### src/rtl/cv32e41s_b_clmul_iter.sv
// Iterative carry-less multiplier (CLMUL / CLMULH / CLMULR) for the bit-manipulation unit.
// Consumes BITS_PER_CYCLE bits of op_b per cycle, LSB first, into a 2*XLEN accumulator.
module cv32e41s_b_clmul_iter #(
  parameter int unsigned XLEN           = 32,
  parameter int unsigned BITS_PER_CYCLE = 4
) (
  input  logic            clk,
  input  logic            rst,
  input  logic            valid_i,
  output logic            ready_o,
  input  logic [1:0]      op_i,
  input  logic [XLEN-1:0] op_a_i,
  input  logic [XLEN-1:0] op_b_i,
  input  logic            kill_i,
  output logic            valid_o,
  input  logic            ready_i,
  output logic [XLEN-1:0] result_o
);

  localparam int unsigned NUM_ITER = XLEN / BITS_PER_CYCLE;
  localparam int unsigned CNT_W    = (NUM_ITER > 1) ? $clog2(NUM_ITER) : 1;

  if (!(BITS_PER_CYCLE == 1 || BITS_PER_CYCLE == 2 || BITS_PER_CYCLE == 4 ||
        BITS_PER_CYCLE == 8 || BITS_PER_CYCLE == 16 || BITS_PER_CYCLE == 32) ||
      (XLEN % BITS_PER_CYCLE) != 0) begin : g_bad_bits_per_cycle
    $error("BITS_PER_CYCLE must be 1/2/4/8/16/32 and divide XLEN");
  end

  typedef enum logic [1:0] {IDLE, BUSY, DONE} state_e;

  localparam logic [1:0] OP_CLMUL  = 2'b00;
  localparam logic [1:0] OP_CLMULH = 2'b01;
  localparam logic [1:0] OP_CLMULR = 2'b10;

  state_e              state_q, state_d;
  logic [1:0]          op_q, op_d;
  logic [2*XLEN-1:0]   a_q, a_d;      // op_a pre-shifted to the weight of the next b bit
  logic [XLEN-1:0]     b_q, b_d;
  logic [2*XLEN-1:0]   acc_q, acc_d;
  logic [CNT_W-1:0]    cnt_q, cnt_d;
  logic [XLEN-1:0]     result_q, result_d;

  logic [2*XLEN-1:0]   partial;
  logic [2*XLEN-1:0]   acc_nxt;
  logic [XLEN-1:0]     result_sel;

  // Partial product of this slice of op_b; XOR only, so no carries cross bit positions.
  always_comb begin
    partial = '0;
    for (int unsigned j = 0; j < BITS_PER_CYCLE; j++) begin
      if (b_q[j]) partial = partial ^ (a_q << j);
    end
    acc_nxt = acc_q ^ partial;

    unique case (op_q)
      OP_CLMUL:  result_sel = acc_nxt[XLEN-1:0];
      OP_CLMULH: result_sel = acc_nxt[2*XLEN-1:XLEN];
      OP_CLMULR: result_sel = acc_nxt[2*XLEN-2:XLEN-1];
      default:   result_sel = '0;
    endcase
  end

  // NOTE: every signal assigned in this block gets a default first, so no latches are inferred.
  always_comb begin
    state_d  = state_q;
    op_d     = op_q;
    a_d      = a_q;
    b_d      = b_q;
    acc_d    = acc_q;
    cnt_d    = cnt_q;
    result_d = result_q;

    // Kill wins over everything and must not load result_o on the last BUSY cycle.
    if (kill_i) begin
      state_d = IDLE;
    end else begin
      unique case (state_q)
        IDLE: begin
          if (valid_i) begin
            state_d = BUSY;
            op_d    = op_i;
            a_d     = {{XLEN{1'b0}}, op_a_i};
            b_d     = op_b_i;
            acc_d   = '0;
            cnt_d   = CNT_W'(NUM_ITER - 1);
          end
        end
        BUSY: begin
          acc_d = acc_nxt;
          a_d   = a_q << BITS_PER_CYCLE;
          b_d   = b_q >> BITS_PER_CYCLE;
          cnt_d = cnt_q - CNT_W'(1);
          if (cnt_q == '0) begin
            state_d  = DONE;
            result_d = result_sel;
          end
        end
        DONE: begin
          if (ready_i) state_d = IDLE;
        end
        default: state_d = IDLE;
      endcase
    end
  end

  // NOTE: state registers use non-blocking assignments so all flops update together on the edge.
  always_ff @(posedge clk) begin
    if (rst) begin
      state_q  <= IDLE;
      op_q     <= '0;
      a_q      <= '0;
      b_q      <= '0;
      acc_q    <= '0;
      cnt_q    <= '0;
      result_q <= '0;
    end else begin
      state_q  <= state_d;
      op_q     <= op_d;
      a_q      <= a_d;
      b_q      <= b_d;
      acc_q    <= acc_d;
      cnt_q    <= cnt_d;
      result_q <= result_d;
    end
  end

  assign ready_o  = (state_q == IDLE);
  assign valid_o  = (state_q == DONE);
  assign result_o = result_q;

endmodule

### config.mk
export PLATFORM = ihp-sg13g2
export DESIGN_NAME = cv32e41s_b_clmul_iter
export DESIGN_NICKNAME = d
export VERILOG_FILES = /design/src/rtl/cv32e41s_b_clmul_iter.sv
export SDC_FILE = /design/constraint.sdc
export NUM_CORES = 1
export LEC_CHECK = 0
export ABC_AREA = 1
export BUFFER_PORTS_ARGS = -buffer_cell sg13g2_buf_2
export CAP_MARGIN = 10
export CORE_MARGIN = 17
export CORE_UTILIZATION = 43
export DETAILED_ROUTE_END_ITERATION = 16
export SYNTH_ARGS = -nofsm -noshare
export SYNTH_HDL_FRONTEND = slang
export SYNTH_SLANG_ARGS = --single-unit
### constraint.sdc
create_clock -name clk -period 1.6 [get_ports clk]
set_input_delay 0.32 -clock clk [delete_from_list [all_inputs] [get_ports clk]]
set_output_delay 0.32 -clock clk [all_outputs]
set_load 0.03 [all_outputs]
### ihp-sg13g2_excerpts/config.mk
# From ihp-sg13g2/config.mk (excerpt)
# The design's config.mk overrides what is set with ?=.
export DONT_USE_CELLS += \
sg13g2_lgcp_1 \
sg13g2_sighold \
sg13g2_slgcp_1 \
sg13g2_dfrbp_2
export CORE_MARGIN ?= 17.5
export PLACE_DENSITY ?= 0.65
export MIN_ROUTING_LAYER    ?= Metal2
export MAX_ROUTING_LAYER    ?= Metal5
### ihp-sg13g2_excerpts/tech.lef
# From ihp-sg13g2/lef/sg13g2_tech.lef (excerpt)
LAYER Metal1
  TYPE ROUTING ;
  DIRECTION HORIZONTAL ;
  PITCH 0.42 ;
  WIDTH 0.16 ;
END Metal1
LAYER Metal2
  TYPE ROUTING ;
  DIRECTION VERTICAL ;
  PITCH 0.48 ;
  WIDTH 0.20 ;
END Metal2
LAYER Metal3
  TYPE ROUTING ;
  DIRECTION HORIZONTAL ;
  PITCH 0.42 ;
  WIDTH 0.20 ;
END Metal3
LAYER Metal4
  TYPE ROUTING ;
  DIRECTION VERTICAL ;
  PITCH 0.48 ;
  WIDTH 0.20 ;
END Metal4
LAYER Metal5
  TYPE ROUTING ;
  DIRECTION HORIZONTAL ;
  PITCH 0.42 ;
  WIDTH 0.20 ;
END Metal5
# From ihp-sg13g2/lef/sg13g2_stdcell.lef (excerpt)
SITE CoreSite
  CLASS CORE ;
  SIZE 0.48 BY 3.78 ;
END CoreSite
### ihp-sg13g2_excerpts/setRC.tcl
# From ihp-sg13g2/setRC.tcl (excerpt)
# kohm/um and pF/um, for estimates until the routed wires are extracted.
set_layer_rc -layer Metal2 -resistance 2.53519E-03 -capacitance 1.69121E-04
set_layer_rc -layer Metal3 -resistance 1.54329E-03 -capacitance 1.82832E-04
set_layer_rc -layer Metal4 -resistance 6.31424E-04 -capacitance 1.66454E-04
set_layer_rc -layer Metal5 -resistance 6.84051E-04 -capacitance 8.57431E-05
set_wire_rc -signal -resistance 2.07259E-03 -capacitance 1.73072E-04
set_wire_rc -clock -resistance 2.48603E-03 -capacitance 1.44812E-04
### ihp-sg13g2_excerpts/cells.lib
/* Parts of the Liberty data used for synthesis and timing (excerpt, values as in the source).
   Cells: for some kinds of gate, the type with the most total area after synthesis of run 1. It
   also covers part of the worst setup path after synthesis of run 1. Delay tables are given for
   some arcs of that path, cut to the rows and columns near its slews and loads. Where several
   tables fit an arc's edges, the slowest sets its delay; tables that set no delay on this path are
   left out. The other tables are samples, cut to their first index points. Other cells, attributes
   and tables are omitted. */
/* ihp-sg13g2/lib/sg13g2_stdcell_typ_1p20V_25C.lib */
library (sg13g2_stdcell_typ_1p20V_25C) {
  delay_model : table_lookup;
  capacitive_load_unit (1,pf);
  leakage_power_unit : "1pW";
  time_unit : "1ns";
  voltage_unit : "1V";
  nom_temperature : 25;
  nom_voltage : 1.2;
  operating_conditions (sg13g2_stdcell_typ_1p20V_25C) {
    process : 1;
    temperature : 25;
    voltage : 1.2;
  }
  lu_table_template (TIMING_DELAY_7x7ds1) {
    variable_1 : input_net_transition;
    variable_2 : total_output_net_capacitance;
  }
  power_lut_template (passive_POWER_7x1ds1) {
    variable_1 : input_transition_time;
  }
  cell (sg13g2_a21oi_1) {
    area : 9.072;
    cell_leakage_power : 114.477;
    pin (Y) {
      direction : "output";
      function : "!((A1*A2)+B1)";
      timing () {
        related_pin : "B1";
        timing_sense : negative_unate;
        timing_type : combinational;
        when : "(A1 * !A2)";
        cell_fall (TIMING_DELAY_7x7ds1) {
          index_1 ("0.0186, 0.0966, 0.174");
          index_2 ("0.001, 0.0234");
          values ( \
            "0.0222611, 0.0743531", \
            "0.0440485, 0.120523", \
            "0.0556424, 0.155019" \
          );
        }
      }
    }
    pin (A1) {
      direction : "input";
      capacitance : 0.00301392;
    }
    pin (A2) {
      direction : "input";
      capacitance : 0.00304949;
    }
    pin (B1) {
      direction : "input";
      capacitance : 0.00287829;
    }
  }
  cell (sg13g2_buf_8) {
    area : 23.5872;
    pin (X) {
      direction : "output";
      function : "A";
      timing () {
        related_pin : "A";
        timing_sense : positive_unate;
        timing_type : combinational;
        cell_fall (TIMING_DELAY_7x7ds1) {
          index_1 ("0.0186, 0.0966, 0.174");
          index_2 ("0.001, 0.1872, 0.312");
          values ( \
            "0.0630408, 0.128584, 0.164302", \
            "0.100198, 0.166951, 0.202729", \
            "0.124937, 0.193854, 0.229647" \
          );
        }
      }
    }
    pin (A) {
      direction : "input";
      capacitance : 0.00856578;
    }
  }
  cell (sg13g2_dfrbpq_1) {
    area : 48.9888;
    cell_leakage_power : 510.516;
    pin (Q) {
      direction : "output";
      function : "IQ";
      timing () {
        related_pin : "CLK";
        timing_sense : non_unate;
        timing_type : rising_edge;
        cell_fall (TIMING_DELAY_7x7ds1) {
          index_1 ("0.0186, 0.0966");
          index_2 ("0.001, 0.0234, 0.039");
          values ( \
            "0.154285, 0.209118, 0.243731", \
            "0.191894, 0.246853, 0.281603" \
          );
        }
      }
    }
    pin (CLK) {
      direction : "input";
      capacitance : 0.00276968;
      internal_power () {
        rise_power (passive_POWER_7x1ds1) {
          index_1 ("0.0186, 0.0966");
          values ( \
            "0.0110468, 0.0106605" \
          );
        }
      }
    }
    pin (D) {
      direction : "input";
      capacitance : 0.00141962;
    }
    pin (RESET_B) {
      direction : "input";
      capacitance : 0.00508666;
    }
    ff (IQ,IQN) {
      clear : "RESET_B'";
      clocked_on : "CLK";
      next_state : "D";
    }
  }
  cell (sg13g2_inv_4) {
    area : 10.8864;
    pin (Y) {
      direction : "output";
      function : "!(A)";
      timing () {
        related_pin : "A";
        timing_sense : negative_unate;
        timing_type : combinational;
        cell_fall (TIMING_DELAY_7x7ds1) {
          index_1 ("0.0186, 0.0966");
          index_2 ("0.001, 0.0936");
          values ( \
            "0.0162646, 0.0721143", \
            "0.0319803, 0.117677" \
          );
        }
      }
    }
    pin (A) {
      direction : "input";
      capacitance : 0.0112211;
    }
  }
  cell (sg13g2_nand2_1) {
    area : 7.2576;
    cell_leakage_power : 81.2456;
    pin (Y) {
      direction : "output";
      function : "!(A*B)";
      timing () {
        related_pin : "A";
        timing_sense : negative_unate;
        timing_type : combinational;
        cell_rise (TIMING_DELAY_7x7ds1) {
          index_1 ("0.0186, 0.0966");
          index_2 ("0.001, 0.0234, 0.039");
          values ( \
            "0.022718, 0.0868603, 0.130096", \
            "0.0437056, 0.129513, 0.174291" \
          );
        }
      }
    }
    pin (A) {
      direction : "input";
      capacitance : 0.00288593;
    }
    pin (B) {
      direction : "input";
      capacitance : 0.00297812;
    }
  }
  cell (sg13g2_nor2_1) {
    area : 7.2576;
    pin (Y) {
      direction : "output";
      function : "!(A+B)";
      timing () {
        related_pin : "A";
        timing_sense : negative_unate;
        timing_type : combinational;
        cell_rise (TIMING_DELAY_7x7ds1) {
          index_1 ("0.0186, 0.0966, 0.174");
          index_2 ("0.0234, 0.039, 0.0648");
          values ( \
            "0.172917, 0.262696, 0.410879", \
            "0.20404, 0.294121, 0.442904", \
            "0.231196, 0.322426, 0.471306" \
          );
        }
      }
    }
    pin (A) {
      direction : "input";
      capacitance : 0.00304068;
    }
    pin (B) {
      direction : "input";
      capacitance : 0.00291906;
    }
  }
  cell (sg13g2_o21ai_1) {
    area : 9.072;
    pin (Y) {
      direction : "output";
      function : "!((A1+A2)*B1)";
      timing () {
        related_pin : "A2";
        timing_sense : negative_unate;
        timing_type : combinational;
        cell_rise (TIMING_DELAY_7x7ds1) {
          index_1 ("0.0186, 0.0966, 0.174");
          index_2 ("0.001, 0.0234, 0.039");
          values ( \
            "0.0584838, 0.216364, 0.323736", \
            "0.0878974, 0.251992, 0.359716", \
            "0.108542, 0.286795, 0.394957" \
          );
        }
      }
    }
    pin (A1) {
      direction : "input";
      capacitance : 0.00337155;
    }
    pin (A2) {
      direction : "input";
      capacitance : 0.0033406;
    }
    pin (B1) {
      direction : "input";
      capacitance : 0.00320963;
    }
  }
}
# Word level (Yosys, flattened, before mapping)
# Index checks and enable logic that the tools add are counted.
# totals
ff_bits,199
input_bits,71
output_inout_bits,34
elab_cells,46
# op_classes
mux,17
n_addsub,1
n_bitwise,5
n_reduce_logical,9
n_eq_ne,7
# ops
operator,n
$mux W64,6
$pmux W64 S2,2
$xor A64 B64 Y64,4
$pmux W32 S3,1
$pmux W32 S2,1
$mux W32,1
$reduce_and A3 Y1,4
$mux W2,3
$pmux W2 S3,1
$pmux W3 S2,1
$eq A2 B1 Y1 const B,2
$eq A2 B2 Y1 const B,2
$logic_not A2 Y1,2
$ne A2 B2 Y1 const B,2
$logic_not A3 Y1,1
$mux W3,1
$sub A3 B1 Y3 const B,1
$ne A2 B1 Y1 const B,1
$reduce_bool A2 Y1,1
$reduce_or A2 Y1,1
$not A1 Y1,1

# Depth between registers and ports, before layout
# Gate-level depths: netlist of run 1.
# logic_depth
word_depth,9
mapped_depth,12
mapped_depth_nobuf,10

# Worst setup path after synthesis of run 1
# OpenSTA, ideal clock, no wires.
# synth_timing
path_type,reg-to-reg
startpoint,reg state_q[1]
endpoint,reg a_q[10]
setup_time_ps,125
path_buffers,3
path_stages_with_launch,10
arrival_ps,1000
path_slack_ps,475
synth_period_minus_slack_ps,1125
required_time_ps,1475
cell_sequence,dfrbpq_1 > nor2_1 > nand2b_1 > nand2_1 > buf_8 > inv_4 > buf_8 > buf_4 > o21ai_1 > a21oi_1
# synth_via
elab_chain_len,3
elab_cells_between_ends,6
cone_classes,eq/ne: 2; mux: 1; reduce/logical: 3
# synth_rtl
item,line,text
from (decl),35,"state_e state_q, state_d;"
from (signal assigned),117,state_q <= state_d;
$logic_not A2 Y1 *,-,
net ready_o,10,"output logic ready_o,"
$ne A2 B2 Y1 (no line) or $reduce_bool A2 Y1 (tied branches),-,
$reduce_and A3 Y1 (no line),-,
to (signal assigned),111,a_q <= '0;
to (signal assigned),119,a_q <= a_d;
to (decl),37,"logic [2*XLEN-1:0] a_q, a_d;"
# Mark *: on every way through the listed nets, which the timed path passes. The rest lies on a longest branch.
# A chain may end at the register's enable or synchronous reset.

# Worst setup path after layout of run 1
# layout_timing
startpoint,reg b_q[1]
endpoint,"reg result_q[14], in the netlist result_o[14]"
# layout_via
elab_chain_len,7
# layout_rtl
item,line,text
from (decl),38,"logic [XLEN-1:0] b_q, b_d;"
from (signal assigned),112,b_q <= '0;
from (signal assigned),120,b_q <= b_d;
$mux W64 *,51,if (b_q[j]) partial = partial ^ (a_q << j);
$xor A64 B64 Y64,51,
$mux W64 *,51,
$xor A64 B64 Y64,51,
$mux W64 *,51,
$xor A64 B64 Y64 *,53,acc_nxt = acc_q ^ partial;
$pmux W32 S3 *,55,unique case (op_q)
to (signal assigned),123,result_q <= result_d;
to (decl),41,"logic [XLEN-1:0] result_q, result_d;"
# Every way passes the cells marked *; elsewhere a longest branch is shown, timed or not.

# Use of the excerpt's cells after synthesis of run 1
# synth_cell_usage
lib_cell,n,total_area_um2
dfrbpq_1,199,9748.8
nand2_1,438,3178.8
a21oi_1,221,2004.9
buf_8,35,825.6
o21ai_1,63,571.5
nor2_1,50,362.9
inv_4,2,21.8
other types (22),1061,11585.5
all cells,2069,28299.8

# Worst setup path after synthesis of run 1, arc by arc
# OpenSTA, ideal clock, no wires.
# synth_launch
path_type,reg-to-reg
launch_clk_at_ns,0.0000
# synth_arcs
lib_cell,arc,edges,in_slew_ns,fanout,output_load_pF,arc_delay_ns
dfrbpq_1,CLK->Q,rise->fall,0.0000,4,0.0142,0.1777
nor2_1,A->Y,fall->rise,0.0524,3,0.0361,0.2594
nand2b_1,B->Y,rise->fall,0.3092,1,0.0028,0.1041
nand2_1,A->Y,fall->rise,0.0653,1,0.0087,0.0618
buf_8,A->X,rise->rise,0.0535,9,0.0388,0.0877
inv_4,A->Y,rise->fall,0.0341,4,0.0162,0.0295
buf_8,A->X,fall->fall,0.0211,10,0.0302,0.0745
buf_4,A->X,fall->fall,0.0269,10,0.0315,0.0876
o21ai_1,A2->Y,fall->rise,0.0388,1,0.0030,0.0800
a21oi_1,B1->Y,rise->fall,0.0689,1,0.0014,0.0376
# synth_path_end
arrival_ns,0.9999
required_time_ns,1.4753
path_slack_ns,0.4754

==> summary.md, run 1 <==
| Metric | Value |
|---|---|
| Total wire length | 54,600 um |
| Syn Std Cell Area | 28,300 um2 |
| Reg2reg start | b_q[1]$_SDFFE_PP0P_ |
| Clock H-tree levels | 5 |
| Max cap viols | 0 |
| Clock latency on the worst-skew pair | 0.38 ns |
| Ant. Diodes | 0 |
| Worst Path Max Fanout | 8 |
| Gr usage total | 8.44% |
| Core area | 64,800 um2 |
| Mean post-synth cell area | 13.7 um2 |
| Failing checks | fanout limit |
| Layout area overhead | 9.85% |
| Lkg Pwr | 2240 nW |
| Worst hold path class | input pin to register |
| Largest family of logic cells by synthesized area | simple AND/OR/NAND/NOR gates |
| Multi-input logic area | 15,100 um2 |
| Max-slew violation count | 0 |
| IO buf count | 104 |
| Largest net degree at the start of global routing | 17 |
| Portion of netlist area occupied by mux cells | 0% |
| Unrepaired setup endpoints after global routing | no |
| Starting density of the core | 43.7% |
| Detail Placement HPWL | 42,800 um |
| Reg-to-reg endpoint | result_o[14]$_SDFFE_PP0P_ |
| Tcrit/Tclk final | 89.6% |
| Worst setup SP type | register |
| Die Footprint | 84,400 um2 |
| Xor/xnor share of the synthesized area | 12.0% |
| DRC Markers | 0 |
| Ranking of synthesized cells by area | dfrbpq_1 34%, nand2_1 11%, nand2_2 7.1%, a21oi_1 7.1%, nand3_1 6.8% |
| Yosys warns | 1 |
| Pre-antenna DRT Iters | 4 |
| Clock skew | 0.00575 ns |
| Gr ovfl total | 0 |
| Resize count post-CTS | 0 |
| CTS Buffer Depth | 3 |
| Post-layout net count | 2,507 |
| Die Ht | 291 um |
| Slew @ Worst Pin | 0.241 ns |
| I/O Pins | 105 |
| Rel. slew slack | 90.4% |
| FILL cells | 3,908 |
| Via/cell ratio | 5.58 |
| Netlist cell types | 29 |
| Sequential share of the synthesized area | 34.4% |
| Worst hold start | op_i[0] |
| Share of the synthesized area in the top cell type | 34.4% |
| Routability congestion estimate | 0.538 |
| N_taps | 0 |
| Worst r2r path cells | 10 |
| Crit Path Class | register to register |
| CP Capture Point | result_o[14]$_SDFFE_PP0P_ |
| Clock transition at the registers of the reported paths | 0.03 ns |
| Antenna Nets Post-Route | 0 |
| Synth area leader | dfrbpq_1 |
| Compound-Gate Fraction of Synth Area | 10.5% |
| Setup crit end kind | register |
| Post-synthesis sequential element count | 199 |
| Die W | 291 um |
| Share of cells above drive strength 1 | 17.2% |
| Seq. cell area | 9750 um2 |
| Reg-to-reg setup timing slack | 0.17 ns |
| Initial antenna violation count | 0 |
| Clock period minus worst slack | 1.43 ns |
| Max-fanout violation count | 1 |
| Number of global-route vias before repair | 13,900 |
| First-pass GRT wire length | 86,500 um |
| Critical Path RT | 1.87 ns |
| Cts bufs inserted | 49 |
| Clock Tree Root | buf_8 |
| Iteration-0 DRC Markers | 641 |
| Critical path data arrival time | 1.70 ns |
| Clock sink count | 199 |
| TritonCTS clock tree | done |
| Setup TNS | 0 ns |
| Final Hold Viols | 0 |
| Crit path from | b_q[1]$_SDFFE_PP0P_ |
| Post-CTS setup buffers | 0 |
| Status | finished, violations left |
| Via count | 13,600 |
| Site Rows | 67 |
| Design area | 31,100 um2 |
| Wire per inst | 22.4 um |
| Max rail drop VDD | 10.4 mV |
| Synth Instances | 2,069 |
| Post-synthesis simple-gate area fraction | 31.0% |
| Fmax achieved | 698 MHz |
| # hold bufs at CTS | 0 |
| Final setup fails | 0 |
| Pwr/cell area | 411 nW/um2 |
| Placed inst area | 29,500 um2 |
## registers in the layout, indices dropped and copies added, names as in the netlist
| register | flops |
|---|---|
| a_q | 64 |
| acc_q | 64 |
| b_q | 32 |
| cnt_q | 3 |
| op_q | 2 |
| result_o | 32 |
| state_q | 2 |
## cell families after synthesis
kind of cell	count (synthesis)
AO/OA/AOI/OAI	319
XOR/XNOR	233
buffers and inverters	297
flip-flops	199
other	1
AND/OR/NAND/NOR	1020
## worst max-delay path, stage by stage, from the launching register on
cell and delay (ns):
dfrbpq_1 0.21, buf_2 0.17, buf_1 0.20, nand2_1 0.13, xor2_1 0.13, nand2_2 0.05
nand3_1 0.16, nand3_1 0.08, nand2_1 0.08, nor2_2 0.07, nor2b_1 0.03
## power by group
group	total (mW)	switching, mW	internal [mW]
clock	4.57	1.58	2.99
sequential	7.06	0.127	6.94
combinational	1.13	0.728	0.401
total	12.8	2.44	10.3
## per-stage QoR
stage	power, mW	hold WS [ns]	cells	setup WS, ns	util [%]
finish	12.8	0.122	2441	0.167	48.0
global route	13.2	0.103	2441	0.0200	48.0
CTS	12.8	0.0959	2441	0.125	48.0
detailed placement	8.24	0.308	2385	0.131	45.6
global placement	8.22	0.303	2385	0.155	45.6
floorplan	8.04	0.290	2267	0.475	-
## cells in the mapped netlist, drive strengths merged
cell type	instances
o21ai	63
a21o	1
inv	117
a22oi	32
nor2b	88
tiehi	1
nand3	211
xor2	104
nor3	8
nand3b	1
nand2b	4
xnor2	129
nor2	85
a221oi	1
nand2	623
dfrbpq	199
a21oi	222
buf	180
## metal layers
metal	wire length, um	track usage (%)	vias up
Metal4	1420	0.132	3
Metal2	28300	20.3	6086
Metal3	24800	14.0	246
Metal1	-	-	7279
Metal5	35	0	-
## worst min-delay path by stage
stage	cells after the start	to	slack, ns
final	3	op_q[0]$_SDFFE_PP0P_	0.12
after CTS	3	op_q[0]$_SDFFE_PP0P_	0.1
after detailed placement	2	acc_q[45]$_SDFFE_PP0P_	0.31
after global routing	3	op_q[0]$_SDFFE_PP0P_	0.10
after global placement	2	acc_q[15]$_SDFFE_PP0P_	0.30
after floorplan	2	cnt_q[2]$_SDFFE_PP0P_	0.29
## cell type report
cell class | count | area share (%)
multi-input cells | 1572 | 48.7
inverters | 117 | 2.13
clock buffers | 49 | 4.84
repair buffers | 298 | 8.22
flip-flops and latches | 199 | 31.4
tie cells | 199 | 4.65
clock inverters | 7 | 0.123
## cells in the final DEF (no fill, tap or decap), types with 63 or more instances in the layout
| cell type | instances |
|---|---|
| buf_1 | 156 |
| buf_2 | 129 |
| xor2_1 | 104 |
| nand2_2 | 185 |
| dfrbpq_1 | 198 |
| o21ai_1 | 63 |
| a21oi_1 | 221 |
| tiehi | 199 |
| inv_1 | 120 |
| nand2_1 | 438 |
| xnor2_1 | 129 |
| nand3_1 | 211 |
| nor2b_1 | 84 |
(Power assumes the default switching activity.)
==> run 2, diff against run 1 <==
--- a/config.mk
+++ b/config.mk
@@ -8,7 +8,6 @@
 export ABC_AREA = 1
 export BUFFER_PORTS_ARGS = -buffer_cell sg13g2_buf_2
 export CAP_MARGIN = 10
-export CORE_MARGIN = 17
 export CORE_UTILIZATION = 43
 export DETAILED_ROUTE_END_ITERATION = 16
 export SYNTH_ARGS = -nofsm -noshare
==> summary.md, run 2 (synthesis results as in run 1) <==
| Metric | Value |
|---|---|
| Status | finished, violations left |
| Failing checks | fanout limit |
| Layout area overhead | 10.4% |
| Max-fanout violation count | 1 (unchanged) |
| Clock sink count | 199 (unchanged) |
| Clock H-tree levels | 5 (unchanged) |
| Max-slew violation count | 0 (unchanged) |
| Antenna Nets Post-Route | 0 (unchanged) |
| TritonCTS clock tree | done |
| N_taps | 0 (unchanged) |
| Worst Slack Setup Final | 0.160 ns (-0.00693 ns) |
| Final setup fails | 0 (unchanged) |
| Clock transition at the registers of the reported paths | 0.03 ns (about the same) |
| Pwr Total | 12.8 mW (+0.21%) |
| I/O Pins | 105 (unchanged) |
| Pre-antenna DRT Iters | 5 (+1) |
| Gr usage total | 8.44% (about the same) |
| Post-layout net count | 2,517 (+0.40%) |
| Number of global-route vias before repair | 13,900 (-0.14%) |
| Gr ovfl total | 0 (unchanged) |
| Resize count post-CTS | 0 (unchanged) |
| DP Worst Slack | 0.125 ns (-0.00594 ns) |
| Hold Crit Depth | 3 (unchanged) |
| Site Rows | 67 (unchanged) |
| Commonest non-fill, non-tap cells in the layout | 438 x nand2_1, 221 x a21oi_1, 211 x nand3_1 |
| Max rail drop VDD | 15.1 mV (+45%) |
| Crit Path Class | register to register |
| Clock latency on the worst-skew pair | 0.38 ns (about the same) |
| Starting density of the core | 43.7% (unchanged) |
| Unrepaired setup endpoints after global routing | no |
| Lkg Pwr | 2230 nW (-0.62%) |
| Pwr/cell area | 409 nW/um2 (-0.29%) |
| Core area | 64,800 um2 (unchanged) |
| IO buf count | 104 (unchanged) |
| Worst r2r path cells | 10 (unchanged) |
| Final core utilization | 48.2% (+0.24 points) |
| Ant. Diodes | 0 (unchanged) |
| Post-CTS setup buffers | 0 (unchanged) |
| Max cap viols | 0 (unchanged) |
| Setup TNS | 0 ns (unchanged) |
| Crit path from | b_q[0]$_SDFFE_PP0P_ |
| Die W | 292 um (+0.34%) |
| Slew @ Worst Pin | 0.261 ns (+0.0201 ns) |
| Reg-to-reg setup timing slack | 0.16 ns (about the same) |
| Critical Path RT | 1.87 ns (about the same) |
| Final Hold Viols | 0 (unchanged) |
| Via/cell ratio | 5.52 (-0.97%) |
| Die Ht | 292 um (+0.34%) |
| Slowest CP cell | dfrbpq_1 |
| Routability congestion estimate | 0.540 (+0.39%) |
| Initial antenna violation count | 0 (unchanged) |
| Largest net degree at the start of global routing | 17 (unchanged) |
| Fmax achieved | 694 MHz (-0.48%) |
| CTS Buffer Depth | 3 (unchanged) |
| Reg2reg start | b_q[0]$_SDFFE_PP0P_ |
| Total wire length | 54,500 um (about the same) |
| Setup crit end kind | register |
| Worst setup SP type | register |
| Commonest non-fill, non-tap cell in the layout | nand2_1 |
| Critical Path Most Common Cell | nand2_2 |
| Clock Tree Root | buf_8 |
| CP max stage delay | 0.26 ns (+0.05 ns) |
| Buf/Inv on CP | 2 (unchanged) |
| Clock skew | 0.00713 ns (+0.00138 ns) |
| Worst hold path class | input pin to register |
| Tcrit/Tclk final | 90.0% (+0.43 points) |
| Die Footprint | 85,000 um2 (+0.69%) |
| Metal3 wire len | 24,800 um (-0.17%) |
| Rel. slew slack | 89.6% (-0.80 points) |
| Design area | 31,200 um2 (+0.50%) |
| Cts bufs inserted | 49 (unchanged) |
| Clock period minus worst slack | 1.44 ns (+0.00693 ns) |
| # hold bufs at CTS | 0 (unchanged) |
| Placed inst area | 29,700 um2 (+0.53%) |
| Metal4 wire len | 1610 um (+13%) |
| Via count | 13,500 (-0.57%) |
| Critical path data arrival time | 1.71 ns (about the same) |
| Worst hold start | op_i[0] |
| First-pass GRT wire length | 86,600 um (about the same) |
| Wire per inst | 22.3 um (-0.46%) |
| DRC Markers | 0 (unchanged) |
| Worst path cell trace | buf_8 > buf_1 > nand2_2 > xor2_1 > nand2_2 > nand3_1 > nand3_1 > nand2_2 > nor2b_2 > nor2_1 |
| Endpoint, Worst Hold | op_q[0]$_SDFFE_PP0P_ |
| Detail Placement HPWL | 42,800 um (about the same) |
| Metal2 Routed Length | 28,200 um (-0.47%) |
| Reg-to-reg endpoint | result_o[0]$_SDFFE_PP0P_ |
| Worst Path Max Fanout | 8 (unchanged) |
| Biggest regs | a_q x64, acc_q x64 |
| Cell family with the largest share of critical-path delay | simple AND/OR/NAND/NOR gates |
| Share of cells above drive strength 1 | 17.5% (+0.26 points) |
| Iteration-0 DRC Markers | 678 (+5.8%) |
## run 2: cell types whose count changed in the layout (fill, tap and decap cells not counted)
cell      previous run  this run
buf_8               40        45
dfrbpq_1           198       199
dfrbpq_2             1         0
buf_1              156       157
buf_2              129       134
buf_4                6         5
## run 2: how the worst max path moves through the flow
stage | endpoint | slack, ns | cells past startpoint
final | result_o[0]$_SDFFE_PP0P_ | 0.16 | 10
after global routing | result_o[8]$_SDFFE_PP0P_ | 0.0007 | 9
after CTS | result_o[9]$_SDFFE_PP0P_ | 0.12 | 9
after detailed placement | result_o[15]$_SDFFE_PP0P_ | 0.13 | 11
after global placement | result_o[15]$_SDFFE_PP0P_ | 0.17 | 11
after floorplan | a_q[10]$_SDFFE_PP0P_ | 0.48 | 9
## run 2: worst register-to-register path, delay by kind of cell, from the launching register on
family | cells | stage delay (ns)
xor+xnor | 1 | 0.13
flops | 1 | 0.26
simple gates | 7 | 0.57
buf+inv | 2 | 0.36
## run 2: final cells by class
| cell class | instances | area, um2 |
|---|---|---|
| inverter | 117 | 662 |
| multi-input combinational | 1572 | 15100 |
| clock inverter | 7 | 38.1 |
| sequential | 199 | 9750 |
| tie | 199 | 1440 |
| fill | 3944 | 33600 |
| timing repair buffer | 308 | 2710 |
| clock buffer | 49 | 1500 |
## run 2: stage by stage
| stage | hold slack (ns) | cells |
|---|---|---|
| global placement | 0.300 | 2394 |
| detailed placement | 0.304 | 2395 |
| CTS | 0.0913 | 2451 |
| finish | 0.127 | 2451 |
| floorplan | 0.290 | 2267 |
| global route | 0.0870 | 2451 |
## run 2: metal layers
| metal | vias to the layer above | global-route usage, % | share of wire [%] |
|---|---|---|---|
| Metal5 | - | 0 | 0 |
| Metal4 | 0 | 0.367 | 3.0 |
| Metal3 | 241 | 14.1 | 45 |
| Metal2 | 6005 | 19.9 | 52 |
| Metal1 | 7291 | - | - |
## run 2: where the power goes
part	internal [mW]	switching (mW)
Clock	2.98	1.59
Sequential	6.93	0.127
Combinational	0.420	0.733
==> run 3, diff against run 2 <==
--- a/config.mk
+++ b/config.mk
@@ -10,6 +10,7 @@
 export CAP_MARGIN = 10
 export CORE_UTILIZATION = 43
 export DETAILED_ROUTE_END_ITERATION = 16
+export PLACE_DENSITY = 0.68
 export SYNTH_ARGS = -nofsm -noshare
 export SYNTH_HDL_FRONTEND = slang
 export SYNTH_SLANG_ARGS = --single-unit
==> constraint.sdc (replaced) <==
create_clock -name clk -period 1.6 [get_ports clk]
set_input_delay 0.08 -clock clk [delete_from_list [all_inputs] [get_ports clk]]
set_output_delay 0.08 -clock clk [all_outputs]
set_load 0.03 [all_outputs]
==> summary.md, run 3 (synthesis results as in run 1) <==
| Metric | Value |
|---|---|
| Biggest regs | a_q x64, acc_q x64 |
| Clock latency on the worst-skew pair | 0.38 ns (about the same) |
| Setup crit end kind | register |
| Rel. slew slack | 90.3% (+0.66 points) |
| Commonest non-fill, non-tap cells in the layout | 438 x nand2_1, 221 x a21oi_1, 211 x nand3_1 |
| Reg2reg start | state_q[0]$_SDFFE_PP0P_ |
| CTS Buffer Depth | 3 (unchanged) |
| Lkg Pwr | 2190 nW (-1.6%) |
| Cell family with the largest share of critical-path delay | buffers and inverters |
| Slew @ Worst Pin | 0.244 ns (-0.0166 ns) |
| Number of global-route vias before repair | 14,000 (+1.2%) |
| Max cap viols | 0 (unchanged) |
| Detail Placement HPWL | 43,100 um (+0.67%) |
| Gr usage total | 8.70% (+0.26 points) |
| Commonest non-fill, non-tap cell in the layout | nand2_1 |
| Critical Path RT | 1.85 ns (-0.02 ns) |
| Buf/Inv on CP | 6 (+4) |
| FILL cells | 3,863 (-2.1%) |
| Clock sink count | 199 (unchanged) |
| Critical Path Most Common Cell | buf_1 |
| Failing checks | fanout limit |
| Clock Tree Root | buf_8 |
| Setup TNS | 0 ns (unchanged) |
| Die W | 292 um (unchanged) |
| DRC Markers | 0 (unchanged) |
| Hold slack | 0.0207 ns (-0.106 ns) |
| TritonCTS clock tree | done |
| Gr ovfl total | 0 (unchanged) |
| Largest net degree at the start of global routing | 17 (unchanged) |
| Pwr/cell area | 401 nW/um2 (-2.0%) |
| Worst hold start | op_a_i[21] |
| Crit path from | state_q[0]$_SDFFE_PP0P_ |
| Share of cells above drive strength 1 | 16.7% (-0.80 points) |
| CP max stage delay | 0.20 ns (-0.06 ns) |
| Status | finished, violations left |
| Starting density of the core | 43.7% (unchanged) |
| Via count | 13,900 (+2.7%) |
| Slowest CP cell | dfrbpq_1 |
| First-pass GRT wire length | 89,900 um (+3.8%) |
| Site Rows | 67 (unchanged) |
| Initial antenna violation count | 0 (unchanged) |
| Clock period minus worst slack | 1.44 ns (+0.0000330 ns) |
| Unrepaired setup endpoints after global routing | no |
| Worst hold path class | input pin to register |
| Cts bufs inserted | 49 (unchanged) |
| Worst setup SP type | register |
| Core area | 64,800 um2 (unchanged) |
| Final Hold Viols | 0 (unchanged) |
| Critical path data arrival time | 1.69 ns (-0.02 ns) |
| Die Ht | 292 um (unchanged) |
| Final setup fails | 0 (unchanged) |
| Post-layout net count | 2,574 (+2.3%) |
| Fmax achieved | 694 MHz (about the same) |
| Layout area overhead | 13.8% |
| IO buf count | 104 (unchanged) |
| N_taps | 0 (unchanged) |
| Total wire length | 56,700 um (+4.0%) |
| Tcrit/Tclk final | 90.0% (about the same) |
| Clock H-tree levels | 5 (unchanged) |
| Post-CTS setup buffers | 0 (unchanged) |
| Wire per inst | 22.6 um (+1.6%) |
| Worst path cell trace | inv_2 > nor2_2 > buf_1 > buf_1 > buf_1 > buf_1 > buf_1 > a21oi_1 > a21oi_1 |
| I/O Pins | 105 (unchanged) |
| Antenna Nets Post-Route | 0 (unchanged) |
| Max-fanout violation count | 1 (unchanged) |
| Design area | 32,200 um2 (+3.1%) |
| Placed inst area | 29,500 um2 (-0.57%) |
| Worst Path Max Fanout | 8 (unchanged) |
| Clock transition at the registers of the reported paths | 0.03 ns (about the same) |
| Pwr Total | 12.9 mW (+1.0%) |
| Iteration-0 DRC Markers | 647 (-4.6%) |
| Crit Path Class | register to register |
| Via/cell ratio | 5.54 (+0.35%) |
| Clock skew | 0.00900 ns (+0.00187 ns) |
| Ant. Diodes | 0 (unchanged) |
| Die Footprint | 85,000 um2 (unchanged) |
| Routability congestion estimate | 0.529 (-2.0%) |
| Max rail drop VDD | 13.9 mV (-7.8%) |
| Max-slew violation count | 0 (unchanged) |
| Pre-antenna DRT Iters | 5 (unchanged) |
[run 3: final cells by class]
type | instances | area (um2) | share of cell area [%]
Clock buffer | 49 | 1500 | 4.67
Clock inverter | 7 | 38.1 | 0.118
Multi-Input combinational cell | 1572 | 15100 | 47.0
Tie cell | 199 | 1440 | 4.49
Inverter | 117 | 662 | 2.06
Sequential cell | 199 | 9750 | 30.3
Timing Repair Buffer | 365 | 3670 | 11.4
[run 3: repair_timing]
item,in CTS,in global routing
gates resized for setup,0,1
setup endpoints to repair,0,2
hold buffers,69,0
hold endpoints to repair,69,0
[run 3: worst paths after layout]
| path | slack, ns | to | cells past startpoint |
|---|---|---|---|
| worst max-delay path | 0.16 | a_q[29]$_SDFFE_PP0P_ | 9 |
| worst min-delay path | 0.02 | a_q[21]$_SDFFE_PP0P_ | 4 |
| worst max register to register | 0.16 | a_q[29]$_SDFFE_PP0P_ | 9 |
| worst min register to register | 0.32 | acc_q[1]$_SDFFE_PP0P_ | 2 |
[run 3: per-layer routing]
layer	GRT usage, %	vias up	wire, um
Metal1	-	7419	-
Metal2	21.7	6134	29700
Metal3	13.7	343	24800
Metal4	0.171	4	2260
Metal5	0	-	16
[run 3: tightest hold or removal path, stage by stage]
cell	delay, ns
buf_2	0.06
nor2b_1	0.07
a21oi_1	0.08
a21oi_1	0.07
[run 3: metrics by stage]
step,instances,util (%),setup slack [ns]
6_report,2508,49.7,0.160
5_1_grt,2508,49.7,0.00218
4_1_cts,2508,49.7,0.124
3_5_place_dp,2383,45.6,0.139
3_3_place_gp,2383,45.6,0.176
2_1_floorplan,2267,-,0.475
[run 3: power breakdown]
group | internal (mW) | total [mW] | switching [mW]
Sequential | 6.93 | 7.06 | 0.128
Combinational | 0.492 | 1.24 | 0.751
Clock | 2.99 | 4.61 | 1.63
Total | 10.4 | 12.9 | 2.51
